## src/rtl/mult_pkg.sv

```systemverilog
// Shared types and sizes for the sequential 32x32 multiplier and its 8x8 core.
package mult_pkg;

    localparam int unsigned OPW   = 32;
    localparam int unsigned SLW   = 8;
    localparam int unsigned PPW   = 2 * SLW;
    localparam int unsigned NSTEP = 16;
    localparam int unsigned KW    = 4;
    localparam int unsigned PW    = 64;
    localparam int unsigned SHW   = 6;

    typedef enum logic [1:0] {
        ST_IDLE = 2'd0,
        ST_CALC = 2'd1,
        ST_DONE = 2'd2
    } state_e;

endpackage

```

## src/rtl/seq_mult32_ctrl_if.sv

```systemverilog
// Request/response bundle between a requester and the sequential multiplier.
interface seq_mult32_ctrl_if;
    import mult_pkg::*;

    logic           start;
    logic [OPW-1:0] a;
    logic [OPW-1:0] b;
    logic           busy;
    logic           done;
    logic [PW-1:0]  product;

    modport master (output start, a, b, input busy, done, product);
    modport slave  (input start, a, b, output busy, done, product);

endinterface

```

## src/rtl/pp_mult8.sv

```systemverilog
// Combinational 8x8 -> 16-bit unsigned partial-product core; swappable for any library core.
module pp_mult8
    import mult_pkg::*;
(
    input  logic [SLW-1:0] x,
    input  logic [SLW-1:0] y,
    output logic [PPW-1:0] p_c
);

    assign p_c = PPW'(x) * PPW'(y);

endmodule

```

## src/rtl/seq_mult32_ctrl.sv

```systemverilog
// Sequential 32x32 multiplier: one 8x8 core time-shared over 16 steps into a 64-bit accumulator.
module seq_mult32_ctrl
    import mult_pkg::*;
(
    input  logic                clk,
    input  logic                rst,
    seq_mult32_ctrl_if.slave    bus
);

    state_e         state_q, state_d;
    logic [OPW-1:0] ra_q, ra_d;
    logic [OPW-1:0] rb_q, rb_d;
    logic [PW-1:0]  acc_q, acc_d;
    logic [KW-1:0]  k_q, k_d;
    logic           busy_q, busy_d;
    logic           done_q, done_d;

    logic [1:0]     i_c, j_c;
    logic [SLW-1:0] a_sl_c, b_sl_c;
    logic [PPW-1:0] pp_c;
    logic [SHW-1:0] sh_c;
    logic [PW-1:0]  addend_c;

    // Step k walks the multiplicand slice fastest, then the multiplier slice.
    always_comb begin
        i_c      = k_q[1:0];
        j_c      = k_q[3:2];
        a_sl_c   = ra_q[32'(i_c) * SLW +: SLW];
        b_sl_c   = rb_q[32'(j_c) * SLW +: SLW];
        sh_c     = SHW'((32'(i_c) + 32'(j_c)) * SLW);
        addend_c = PW'(pp_c) << sh_c;
    end

    pp_mult8 u_pp (
        .x   (a_sl_c),
        .y   (b_sl_c),
        .p_c (pp_c)
    );

    always_comb begin
        state_d = state_q;
        ra_d    = ra_q;
        rb_d    = rb_q;
        acc_d   = acc_q;
        k_d     = k_q;
        case (state_q)
            ST_IDLE: begin
                if (bus.start) begin
                    ra_d    = bus.a;
                    rb_d    = bus.b;
                    acc_d   = '0;
                    k_d     = '0;
                    state_d = ((bus.a == '0) || (bus.b == '0)) ? ST_DONE : ST_CALC;
                end
            end
            ST_CALC: begin
                acc_d = acc_q + addend_c;
                k_d   = k_q + KW'(1);
                if (k_q == KW'(NSTEP - 1)) begin
                    state_d = ST_DONE;
                end
            end
            ST_DONE: state_d = ST_IDLE;
            default: state_d = ST_IDLE;
        endcase
        // Status flags follow the next state so they are flops, not input decodes.
        busy_d = (state_d != ST_IDLE);
        done_d = (state_d == ST_DONE);
    end

    always_ff @(posedge clk or posedge rst) begin
        if (rst) begin
            state_q <= ST_IDLE;
            ra_q    <= '0;
            rb_q    <= '0;
            acc_q   <= '0;
            k_q     <= '0;
            busy_q  <= 1'b0;
            done_q  <= 1'b0;
        end else begin
            state_q <= state_d;
            ra_q    <= ra_d;
            rb_q    <= rb_d;
            acc_q   <= acc_d;
            k_q     <= k_d;
            busy_q  <= busy_d;
            done_q  <= done_d;
        end
    end

    assign bus.busy    = busy_q;
    assign bus.done    = done_q;
    assign bus.product = acc_q;

endmodule

```

## src/flat_wrapper.sv

```systemverilog
// flat-port wrapper written by rule: the top's interface ports become plain ports
module seq_mult32_ctrl_flat import mult_pkg::*;
  (clk, rst, bus_start, bus_a, bus_b, bus_busy, bus_done, bus_product);
  seq_mult32_ctrl_if bus_i ();
  input  logic clk;
  input  logic rst;
  input wire logic [$bits(bus_i.start)-1:0] bus_start;
  input wire logic [$bits(bus_i.a)-1:0] bus_a;
  input wire logic [$bits(bus_i.b)-1:0] bus_b;
  output wire logic [$bits(bus_i.busy)-1:0] bus_busy;
  output wire logic [$bits(bus_i.done)-1:0] bus_done;
  output wire logic [$bits(bus_i.product)-1:0] bus_product;
  assign bus_i.start = bus_start;
  assign bus_i.a = bus_a;
  assign bus_i.b = bus_b;
  assign bus_busy = bus_i.busy;
  assign bus_done = bus_i.done;
  assign bus_product = bus_i.product;
  seq_mult32_ctrl u_core (.clk(clk), .rst(rst), .bus(bus_i));
endmodule
```

## config.mk

```make
export PLATFORM = asap7
export DESIGN_NAME = seq_mult32_ctrl_flat
export DESIGN_NICKNAME = d
export VERILOG_FILES = /design/src/rtl/mult_pkg.sv /design/src/rtl/seq_mult32_ctrl_if.sv /design/src/rtl/pp_mult8.sv /design/src/rtl/seq_mult32_ctrl.sv /design/src/flat_wrapper.sv
export SDC_FILE = /design/constraint.sdc
export NUM_CORES = 1
export LEC_CHECK = 0
export BUFFER_PORTS_ARGS = -buffer_cell BUFx2_ASAP7_75t_R
export CAP_MARGIN = 20
export CORE_ASPECT_RATIO = 1.2
export CORE_UTILIZATION = 30
export CORNER = BC
export DETAILED_ROUTE_END_ITERATION = 10
export PLACE_DENSITY_LB_ADDON = 0.3
export SETUP_SLACK_MARGIN = 50.0
export SYNTH_ARGS = -nofsm -noshare
export SYNTH_HDL_FRONTEND = slang
export SYNTH_SLANG_ARGS = --single-unit
export TNS_END_PERCENT = 10
```

## constraint.sdc

```tcl
# times in ps, capacitances in fF
create_clock -name clk -period 1210 [get_ports clk]
set_input_delay 242 -clock clk [delete_from_list [all_inputs] [get_ports clk]]
set_output_delay 242 -clock clk [all_outputs]
set_load 1 [all_outputs]
```

Word level (Yosys, flattened, before mapping)
Cells that the tools add are included.

Add/subtract/negate cells: 3. $mul: 1. Eq/ne operators: 4. Shifts and indexed selects: 3. Mux-type cells: 8. Reduce and logical (&&, ||, !) cells: 8.

Operator list (number): $pmux W64 S2 (1); $add A64 B64 Y64 (1); $logic_not A32 Y1 (2); $mux W64 (1); $shiftx A32 B6 Y8 (2); $shl A16 B6 Y64 (1); $mul A8 B8 Y16 (1); $pmux W4 S2 (1); $mux W2 (3); $add A4 B1 Y4 const B (1); $eq A4 B4 Y1 const B (1); $mux W4 (1); $pmux W2 S2 (1); $reduce_and A2 Y1 (2); $reduce_bool A2 Y1 (2); $add A2 B2 Y3 (1); $eq A2 B1 Y1 const B (1); $eq A2 B2 Y1 const B (1); $logic_not A2 Y1 (1); $ne A2 B2 Y1 const B (1); $logic_or A1 B1 Y1 (1).

Register bits after elaboration: 136. Bits of input ports: 67. Output and inout port bits: 66. Logic and storage cells: 34.

Logic depth before layout (Yosys ltp)
Gate-level depths: netlist of the first run.

Depth after elaboration: 6. Depth in mapped cells: 35. Depth with buffers taken out: 30.

By module
Synthesis of the first run repeated with hierarchy kept, for this count alone.

Cells, all modules: 2320. Area, all modules: 272.646 µm².

By module, submodules not included: seq_mult32_ctrl (times used 1, cells an instance 2023, area an instance 240.162 µm², sequential area each 51.176 µm²); pp_mult8 (times used 1, cells an instance 297, area an instance 32.484 µm², sequential area each 0.000 µm²).

Worst setup path before layout of the first run
OpenSTA, ideal clock, no wires.

Kind: flip-flop to flip-flop. From: register u_core.k_q[2]. To: register u_core.acc_q[60] (netlist: u_core.bus.product[60]). Library setup time: 14.8 ps. Arrival time: 807.6 ps. Data required time: 1195.2 ps. Setup slack: 387.6 ps. Stages on the path, launching flop included: 33. Path buffers: 5. Clock period less this slack: 822.4 ps. Cell sequence: DFFASRHQNx1 -> BUFx6f -> BUFx3 -> BUFx2 -> NAND2x1 -> OA211x2 -> AO21x1 -> BUFx2 -> AND2x2 -> FAx1 -> INVx1 -> FAx1 -> INVx1 -> FAx1 -> INVx1 -> FAx1 -> OA22x2 -> AND2x2 -> AO221x1 -> OA22x2 -> XNOR2x2 -> AO21x1 -> BUFx2 -> AND4x1 -> OA21x2 -> OR3x1 -> AND3x1 -> AND4x1 -> AOI221x1 -> OR3x1 -> OA211x2 -> OAI21x1 -> AO22x1.

Cells in the longest elaborated chain, start to end: 5. Elaborated cells on any way between the ends: 6. Classes of those cells: add/sub (2); mul (1); shift (2); mux (1).

RTL lines: start: declaration (line seq_mult32_ctrl.sv:14) `logic [KW-1:0] k_q, k_d;`; start signal: assignment (line seq_mult32_ctrl.sv:85) `k_q <= k_d;`; $shiftx A32 B6 Y8 (line seq_mult32_ctrl.sv:29) `b_sl_c = rb_q[32'(j_c) * SLW +: SLW];`; $mul A8 B8 Y16 (line pp_mult8.sv:10) `assign p_c = PPW'(x) * PPW'(y);`; $shl A16 B6 Y64 (*) (line seq_mult32_ctrl.sv:31) `addend_c = PW'(pp_c) << sh_c;`; $add A64 B64 Y64 (*) (line seq_mult32_ctrl.sv:57) `acc_d = acc_q + addend_c;`; $pmux W64 S2 (*) (line seq_mult32_ctrl.sv:46) `case (state_q)`; end signal: assignment (line seq_mult32_ctrl.sv:76) `acc_q <= '0;`; end signal: assignment (line seq_mult32_ctrl.sv:84) `acc_q <= acc_d;`; end: declaration (line seq_mult32_ctrl.sv:13) `logic [PW-1:0] acc_q, acc_d;`.

Mark *: on every way between the ends. The rest lies on a longest branch, timed or not. A chain may end at the register's enable or synchronous reset.

Final worst setup path of the first run
From: register u_core.k_q[3]. To: register u_core.acc_q[60] (netlist: u_core.bus.product[60]).

Same word-level chain as after synthesis.

==> impl_results.md, run 1 <==
- Status: complete, no violations
- DR iter-0 viols: slightly below 600
- Worst setup path endpoint: u_core.bus.product[60]
- Rows: between 100 and 150
- Synth area leaders: DFFASRHQNx1, XNOR2x2, NAND2x1
- Total CTS buffers: 17
- Final setup margin: 257 ps
- Slew margin rel.: slightly above 40%
- Via Count: ~19000
- Hold buffer count at CTS: 0
- Most frequent cell after synthesis: INVx1
- Synth-to-layout area growth: 10.8%
- Syn avg cell area: ~0.13 sq um
- Mapped Cells: ~1900
- H-tree levels: 4
- RSZ-0062 raised after global routing: false
- Fmax: 1050 MHz
- Tmin final: approximately 950 ps
- Post-route setup TNS: 0 ps
- Reg-to-reg endpoint: u_core.bus.product[60]
- Slew Limit Fails: 0
- Reg2reg setup slack: between 200 and 300 ps
- CP delay by family, top: compound AO/OA/AOI/OAI gates
- Die ar.: ~900 sq um
- Distinct cell type count after synthesis: just under 50
- Startpoint types: flip-flop
- Vias in the first global route: 17100
- Critical path endpoint category: flip-flop
- Pin count of the biggest net entering global routing: between 70 and 80
- Main flop type after synthesis: DFFASRHQNx1
- Total global-route track usage: a little under a tenth
- CTS resizes: 0
- N_diodes: 0
- WL M4: roughly 630 microns
- R2R cell count: 28
- Total gr overflow: 0
- Post-route ant nets: 0
- Final Hold Vio Count: 0
- Data required, critical path: ~1300 ps
- CP most frequent cell: INVx1
- Crit path from: u_core.k_q[3]
- Final Setup Violations: 0
- Core box area: 767 sq um
- Buffers on Ports: roughly 130
- Fill count: between 3000 and 4000
- CTS max path bufs: 2
- Crit path largest cell delay: between 80 and 90 ps
- Hold/Removal Path Class: reg -> reg
- Crit path DAT: about 1000 ps
- Setup bufs post-CTS: 0
- Async SR Flop Fraction: between 90% and 100%
- CTS tree: built
- Synth warn: 1
- Drt wl/cell: 2.94 microns
- Buffers & Inverters on Critical Path: 5
- Cell at the slowest stage of the critical path: DFFASRHQNx1
- Crit Path Class: reg -> reg
- First-pass GRT wire length: 10100 microns
- Post-synthesis instance area: 233 sq um
- GP Congestion: 0.645
- Worst slack, placed: 273 ps
- Largest area contributor in the synthesized netlist: DFFASRHQNx1
- Final WL: between 6000 and 7000 microns
- Die H: ~33 microns
- Worst slew pin tran: 188 ps
- DRC: 0
- Max cap viols: 0
- Worst skew pair latency: between 60 and 70 ps
- Cell count along the critical path: 28
- Root Driver: BUFx8
- Final #Nets: ~2200
- Vias per Instance: approximately 8
- Worst-path clk slew: 10 ps
- Initial Util: between 30% and 40%
- Share of cells above drive strength 1: between 40% and 50%
- Final HPWL DP: approximately 5500 microns
- DR pass1 iterations: 4
- #FFs+latches synth: around 140
- Synth top cells by count: INVx1, NAND2x1, AND2x2
- Reg2reg start: u_core.k_q[3]
- Die W: 27.4 microns
- # IOs: approximately 130
- Fin crit share: between 70% and 80%
- M3 Wirelength: approximately 3600 microns
- Final Skew: ~11 ps
- Sequential share of the synthesized area: 22.0%
- Critical path peak fanout: 15
- Share of Yosys cell area claimed by the top area cell type: roughly 22%
- Wl on M2: approximately 2500 microns
- Total clock sinks: 135
==> worst min path at each step <==
stage	from	to	slack (ps)	depth (start not counted)
after global placement	u_core.bus.product[1]	u_core.bus.product[1]	39	1
after global routing	u_core.bus.product[1]	u_core.bus.product[1]	41	1
after detailed placement	u_core.bus.product[1]	u_core.bus.product[1]	39	1
after CTS	u_core.bus.product[1]	u_core.bus.product[1]	39	1
after floorplan	u_core.bus.product[1]	u_core.bus.product[1]	38	1
final	u_core.bus.product[1]	u_core.bus.product[1]	40	1
==> placed cells by master (no fill, tap or decap), types with 18 or more instances in the layout <==
| master | count |
|---|---|
| AND4x1 | 18 |
| AO221x1 | 19 |
| AND2x2 | 143 |
| DFFASRHQNx1 | 135 |
| OA211x2 | 45 |
| XOR2x2 | 38 |
| AOI21x1 | 25 |
| OR2x2 | 97 |
| FAx1 | 34 |
| NAND2x1 | 157 |
| BUFx2 | 133 |
| AO32x1 | 41 |
| AND3x1 | 78 |
| XNOR2x2 | 103 |
| OR4x1 | 35 |
| AO211x2 | 21 |
| INVx1 | 168 |
| MAJx2 | 51 |
| OAI21x1 | 50 |
| AO21x1 | 107 |
| TIEHIx1 | 135 |
| OR3x1 | 79 |
| NOR2x1 | 51 |
| OA21x2 | 134 |
==> logic make-up (layout without fill, tap and decap cells) <==
group / after synthesis / count (layout) / share of synthesized area [%]
fa+ha+maj: 85 / 85 / 5.85
buf+inv: 260 / 347 / 6.32
flops: 135 / 135 / 22.0
simple gates: 693 / 693 / 27.1
xor+xnor: 145 / 145 / 10.0
other cells: 1 / 135 / 0.0188
compound gates: 544 / 544 / 28.8
==> area by class of cell <==
| type | count | area, sq um | share of cell area [%] |
|---|---|---|---|
| Clock buffer | 18 | 5.38 | 2.08 |
| Inverter | 172 | 7.64 | 2.96 |
| Sequential cell | 135 | 51.2 | 19.8 |
| Tap cell | 281 | 8.19 | 3.17 |
| Timing Repair Buffer | 143 | 10.8 | 4.19 |
| Clock inverter | 14 | 2.00 | 0.774 |
| Multi-Input combinational cell | 1467 | 167 | 64.7 |
| Tie cell | 135 | 5.90 | 2.29 |
==> per-layer routing <==
layer	vias to the layer above	part of all wire, %	track usage (%)
M7	-	0	0
M6	0	0	0
M5	2	4.0	2.90
M4	179	9.0	2.14
M3	1229	51	19.4
M2	10700	36	20.2
M1	6781	-	-
==> stage by stage <==
step | instances | area (sq um) | hold WS, ps | util, %
global placement | 2332 | 250 | 39.1 | 32.6
floorplan | 1997 | 239 | 37.7 | -
detailed placement | 2333 | 251 | 39.2 | 32.7
finish | 2365 | 258 | 40.2 | 33.6
CTS | 2365 | 258 | 39.5 | 33.6
global route | 2365 | 258 | 41.2 | 33.6
==> state kept, by name (all words and copies together), names as in the netlist <==
signal              flops
u_core.bus.product     64
u_core.ra_q            32
u_core.rb_q            32
u_core.k_q              4
u_core.bus.busy         1
u_core.bus.done         1
u_core.state_q          1
Power of run 1 is left out: the tool's default activity adds up to more than one toggle a clock period on the data nets, which glitch-free logic cannot reach.
==> run 2, diff against run 1 <==
clock period = 850 ps   (was 1210 ps; I/O delays follow)
==> impl_results.md, run 2 (same netlist as run 1, synthesis figures left out) <==
- Status: complete, no violations (unchanged)
- Worst slack, placed: 18.2 ps (was 273 ps)
- CTS max path bufs: 2 (unchanged)
- Hold buffer count at CTS: 0 (unchanged)
- Final HPWL DP: 5550 microns (was 5470 microns)
- Commonest non-fill, non-tap cell in the layout: INVx1 (unchanged)
- Crit path largest cell delay: 42 ps (was 83 ps)
- Fin crit share: 92.7% (was 78.7%)
- Vias per Instance: 7.90 (was 8.00)
- Critical path endpoint category: flip-flop (unchanged)
- Share of cells above drive strength 1: 44.6% (was 41.3%)
- Fmax: 1270 MHz (was 1050 MHz)
- Data required, critical path: 895 ps (was 1256 ps)
- Startpoint types: flip-flop (unchanged)
- Max cap viols: 0 (unchanged)
- Final Skew: 13.4 ps (was 11.3 ps)
- Hold path depth: 1 (unchanged)
- Final #Nets: 2263 (was 2172)
- # IOs: 133 (unchanged)
- Initial Util: 30.3% (unchanged)
- Final Hold Vio Count: 0 (unchanged)
- Post-route setup TNS: 0 ps (unchanged)
- Buffers on Ports: 132 (unchanged)
- CTS tree: built (unchanged)
- RSZ-0062 raised after global routing: true (was false)
- Die ar.: 892 sq um (unchanged)
- M3 Wirelength: 3610 microns (was 3550 microns)
- Final WL: 7060 microns (was 6940 microns)
- Synth-to-layout area growth: 15.3% (was 10.8%)
- First-pass GRT wire length: 10300 microns (was 10100 microns)
- Worst slew pin tran: 221 ps (was 188 ps)
- Pin count of the biggest net entering global routing: 78 (was 71)
- N_diodes: 0 (unchanged)
- DR pass1 iterations: 4 (unchanged)
- Total global-route track usage: 9.31% (was 9.20%)
- Max reg flops: 64 (unchanged)
- Tmin final: 788 ps (was 953 ps)
- Vias in the first global route: 17500 (was 17100)
- Design area: 269 sq um (was 258 sq um)
- Wl on M2: 2480 microns (was 2490 microns)
- Via Count: 19400 (was 18900)
- Drt wl/cell: 2.87 microns (was 2.94 microns)
- Crit path DAT: 833 ps (was 999 ps)
- Root Driver: BUFx8 (unchanged)
- Total CTS buffers: 17 (unchanged)
- Critical path peak fanout: 29 (was 15)
- Worst skew pair latency: 69 ps (was 68 ps)
- Worst-path clk slew: 11 ps (was 10 ps)
- Die H: 32.5 microns (unchanged)
- Slew Limit Fails: 0 (unchanged)
- Final hold slack: 40.4 ps (was 40.2 ps)
- Post-route ant nets: 0 (unchanged)
- Rows: 112 (unchanged)
- Die W: 27.4 microns (unchanged)
- DRC: 0 (unchanged)
- Final Setup Violations: 0 (unchanged)
- H-tree levels: 4 (unchanged)
- GP Congestion: 0.621 (was 0.645)
- Crit Path Class: reg -> reg (unchanged)
- DR iter-0 viols: 583 (was 581)
- Post-Place Cell Area: 252 sq um (was 251 sq um)
- WL M4: 646 microns (was 626 microns)
- Total gr overflow: 0 (unchanged)
- Final setup margin: 62.5 ps (was 257 ps)
- Most frequent cells in the layout: INVx1, NAND2x1, AND2x2 (unchanged)
- Total clock sinks: 135 (unchanged)
- Cell at the slowest stage of the critical path: DFFASRHQNx1 (unchanged)
- Hold/Removal Path Class: reg -> reg (unchanged)
- Slew margin rel.: 31.0% (was 41.3%)
- Core box area: 767 sq um (unchanged)
- R2R cell count: 32 (was 28)
- Highest routing layer actually used: M5
run 2: changes by cell type in the layout (fill, tap and decap cells not counted), sizes merged:
cell / delta
CKINVDC: +4
BUF: +93
INV: -6
run 2: per-layer routing:
| metal | track usage (%) | up-vias |
|---|---|---|
| M1 | - | 6961 |
| M2 | 19.9 | 11000 |
| M3 | 19.9 | 1251 |
| M4 | 2.21 | 190 |
| M5 | 3.13 | 0 |
| M6 | 0 | 0 |
| M7 | 0 | - |
run 2: layout make-up:
| class | count | area (sq um) |
|---|---|---|
| inverters | 172 | 7.92 |
| tie cells | 135 | 5.90 |
| well taps | 281 | 8.19 |
| clock buffers | 20 | 5.63 |
| fillers | 3764 | 499 |
| repair buffers | 234 | 19.4 |
| multi-input cells | 1467 | 168 |
| clock inverters | 12 | 2.57 |
| flip-flops and latches | 135 | 51.2 |
run 2: worst max-delay path: cells and delay by family, from the launching register on:
| kind | cells | cell delay (ps) |
|---|---|---|
| AO/OA/AOI/OAI | 11 | 236 |
| XOR/XNOR | 5 | 134 |
| adder cells (fa/ha/maj) | 5 | 120 |
| buffers and inverters | 4 | 70 |
| flip-flops | 1 | 42 |
| AND/OR/NAND/NOR | 7 | 148 |
run 2: path summary, 6_finish.rpt:
path	slack [ps]	to	from
max	62	u_core.bus.product[46]	u_core.k_q[2]
min reg2reg	40	u_core.bus.product[1]	u_core.bus.product[1]
min in group asynchronous	113	u_core.bus.busy	rst
min	40	u_core.bus.product[1]	u_core.bus.product[1]
max reg2reg	62	u_core.bus.product[46]	u_core.k_q[2]
max in group asynchronous	602	u_core.bus.product[21]	rst
run 2: repair_timing:
action	CTS	global route
gates cloned	0	1
setup endpoints to repair	33	30
resized for setup	15	21
setup buffers	20	55
pin swaps	11	58
run 2: metrics by stage:
stage	utilization, %	cells
floorplan	-	1997
global placement	32.8	2347
detailed placement	32.9	2348
CTS	34.2	2400
global route	35.0	2456
finish	35.0	2456
Power of run 2 is left out for the same reason.
==> run 3, diff against run 2 <==
--- a/config.mk
+++ b/config.mk
@@ -14,2 +14,3 @@
 export PLACE_DENSITY_LB_ADDON = 0.3
+export RECOVER_POWER = 25
 export SETUP_SLACK_MARGIN = 50.0
==> constraint.sdc (replaced) <==
# times in ps, capacitances in fF
create_clock -name clk -period 850 [get_ports clk]
set_input_delay 42.5 -clock clk [delete_from_list [all_inputs] [get_ports clk]]
set_output_delay 42.5 -clock clk [all_outputs]
set_load 1 [all_outputs]
==> impl_results.md, run 3 (same netlist as run 1, synthesis figures left out) <==
- Status: finished, violations left (was complete, no violations)
- Failing checks: max-capacitance violations, max-slew violations
- GP Congestion: 0.630 (was 0.621)
- Die W: 27.4 microns (unchanged)
- WL M4: 662 microns (was 646 microns)
- Final #Nets: 2384 (was 2263)
- Rows: 112 (unchanged)
- Via Count: 19800 (was 19400)
- Total CTS buffers: 17 (unchanged)
- # IOs: 133 (unchanged)
- Most frequent cells in the layout: BUFx2, INVx1, NAND2x1 (was INVx1, NAND2x1, AND2x2)
- Cell at the slowest stage of the critical path: FAx1 (was DFFASRHQNx1)
- N_diodes: 0 (unchanged)
- M3 Wirelength: 3790 microns (was 3610 microns)
- Pin count of the biggest net entering global routing: 71 (was 78)
- Root Driver: BUFx8 (unchanged)
- Hold/Removal Path Class: in -> reg (was reg -> reg)
- Buffers on Ports: 132 (unchanged)
- Worst skew pair latency: 75 ps (was 69 ps)
- Worst-path clk slew: 12 ps (was 11 ps)
- Final Setup Violations: 0 (unchanged)
- Hold path depth: 4 (was 1)
- Commonest non-fill, non-tap cell in the layout: BUFx2 (was INVx1)
- Initial Util: 30.3% (unchanged)
- Reg2reg start: u_core.k_q[1] (was u_core.k_q[2])
- DR pass1 iterations: 5 (was 4)
- Final Skew: 21.2 ps (was 13.4 ps)
- Total clock sinks: 135 (unchanged)
- Die H: 32.5 microns (unchanged)
- Final WL: 7240 microns (was 7060 microns)
- Final HPWL DP: 5570 microns (was 5550 microns)
- Crit Path Class: reg -> reg (unchanged)
- Total global-route track usage: 9.55% (was 9.31%)
- Slew margin rel.: -3.11% (was 31.0%)
- First-pass GRT wire length: 10500 microns (was 10300 microns)
- Synth-to-layout area growth: 19.4% (was 15.3%)
- RSZ-0062 raised after global routing: true (unchanged)
- Vias in the first global route: 18000 (was 17500)
- Worst Hold End: u_core.rb_q[27] (was u_core.bus.product[1])
- CP most frequent cell: FAx1
- Reg2reg setup slack: 51 ps (was 62 ps)
- Data required, critical path: 898 ps (was 895 ps)
- Critical path peak fanout: 28 (was 29)
- Reg-to-reg endpoint: u_core.bus.product[46] (unchanged)
- Worst slew pin tran: 330 ps (was 221 ps)
- Wl on M2: 2500 microns (was 2480 microns)
- R2R cell count: 30 (was 32)
- Max cap viols: 1 (was 0)
- Critical path endpoint category: flip-flop (unchanged)
- CTS max path bufs: 2 (unchanged)
- Max reg flops: 64 (unchanged)
- Highest routing layer actually used: M5 (unchanged)
- Vias per Instance: 7.69 (was 7.90)
- Core box area: 767 sq um (unchanged)
- CTS tree: built (unchanged)
- Tmin final: 799 ps (was 788 ps)
- H-tree levels: 4 (unchanged)
- Fin crit share: 94.0% (was 92.7%)
- Crit path DAT: 847 ps (was 833 ps)
- Startpoint types: flip-flop (unchanged)
- Hold path start: bus_b[27] (was u_core.bus.product[1])
- Share of cells above drive strength 1: 47.4% (was 44.6%)
- DR iter-0 viols: 515 (was 583)
- Fill count: 3682 (was 3764)
- Total gr overflow: 0 (unchanged)
- Fmax: 1250 MHz (was 1270 MHz)
- DRC: 0 (unchanged)
- Crit path largest cell delay: 51 ps (was 42 ps)
- Post-route ant nets: 0 (unchanged)
- Post-route setup TNS: 0 ps (unchanged)
- Final Hold Vio Count: 0 (unchanged)
- Die ar.: 892 sq um (unchanged)
- Slew Limit Fails: 20 (was 0)
- Drt wl/cell: 2.81 microns (was 2.87 microns)
run 3: cell count changes in the layout (fill, tap and decap cells not counted), sizes merged:
cell,change
INV,+2
CKINVDC,+2
BUF,+117
run 3: worst max-delay path by stage:
stage / slack (ps) / cells after the start / startpoint / to
finish: 51 / 30 / u_core.k_q[1] / u_core.bus.product[46]
global route: 31 / 30 / u_core.k_q[2] / u_core.bus.product[46]
CTS: 46 / 29 / u_core.k_q[2] / u_core.bus.product[55]
detailed placement: 22 / 29 / u_core.k_q[1] / u_core.bus.product[46]
global placement: 28 / 30 / u_core.k_q[1] / u_core.bus.product[57]
floorplan: 51 / 34 / u_core.k_q[1] / u_core.bus.product[46]
run 3: timing repair:
item | in CTS | in global routing
endpoints found under the hold margin | 82 | 9
setup buffers | 20 | 59
hold buffers | 106 | 9
pin swaps | 9 | 72
cloned | 0 | 4
resized for setup | 12 | 25
setup endpoints to repair | 31 | 32
run 3: critical path, delay by kind of cell (launching register included):
kind	cells	cell delay (ps)
compound gates	10	211
fa+ha+maj	6	162
xor+xnor	5	143
simple gates	5	128
buf+inv	4	69
flops	1	45
run 3: per-stage QoR:
step | cell area, sq um | cells | worst slack [ps] | utilization (%) | hold slack, ps
final | 278 | 2577 | 50.9 | 36.2 | 4.87
after global routing | 278 | 2577 | 30.9 | 36.2 | 2.28
after CTS | 271 | 2505 | 46.2 | 35.3 | 0.00612
after detailed placement | 252 | 2347 | 21.9 | 32.9 | 40.2
after global placement | 252 | 2344 | 28.1 | 32.8 | 39.0
after floorplan | 239 | 1997 | 50.7 | - | 37.7
run 3: area by class of cell:
class | count | area (sq um) | area share, %
clock inverter | 15 | 3.53 | 1.27
tie | 135 | 5.90 | 2.12
sequential | 135 | 51.2 | 18.4
tap | 281 | 8.19 | 2.95
clock buffer | 17 | 5.31 | 1.91
timing repair inverter | 1 | 0.0875 | 0.0315
multi-input combinational | 1467 | 168 | 60.4
timing repair buffer | 354 | 28.1 | 10.1
inverter | 172 | 7.74 | 2.78
run 3: layer usage:
metal,GRT usage [%],up-vias
M5,3.02,0
M1,-,7204
M6,0,0
M3,20.7,1243
M2,19.8,11200
M7,0,-
M4,2.63,192
Power of run 3 is left out for the same reason.
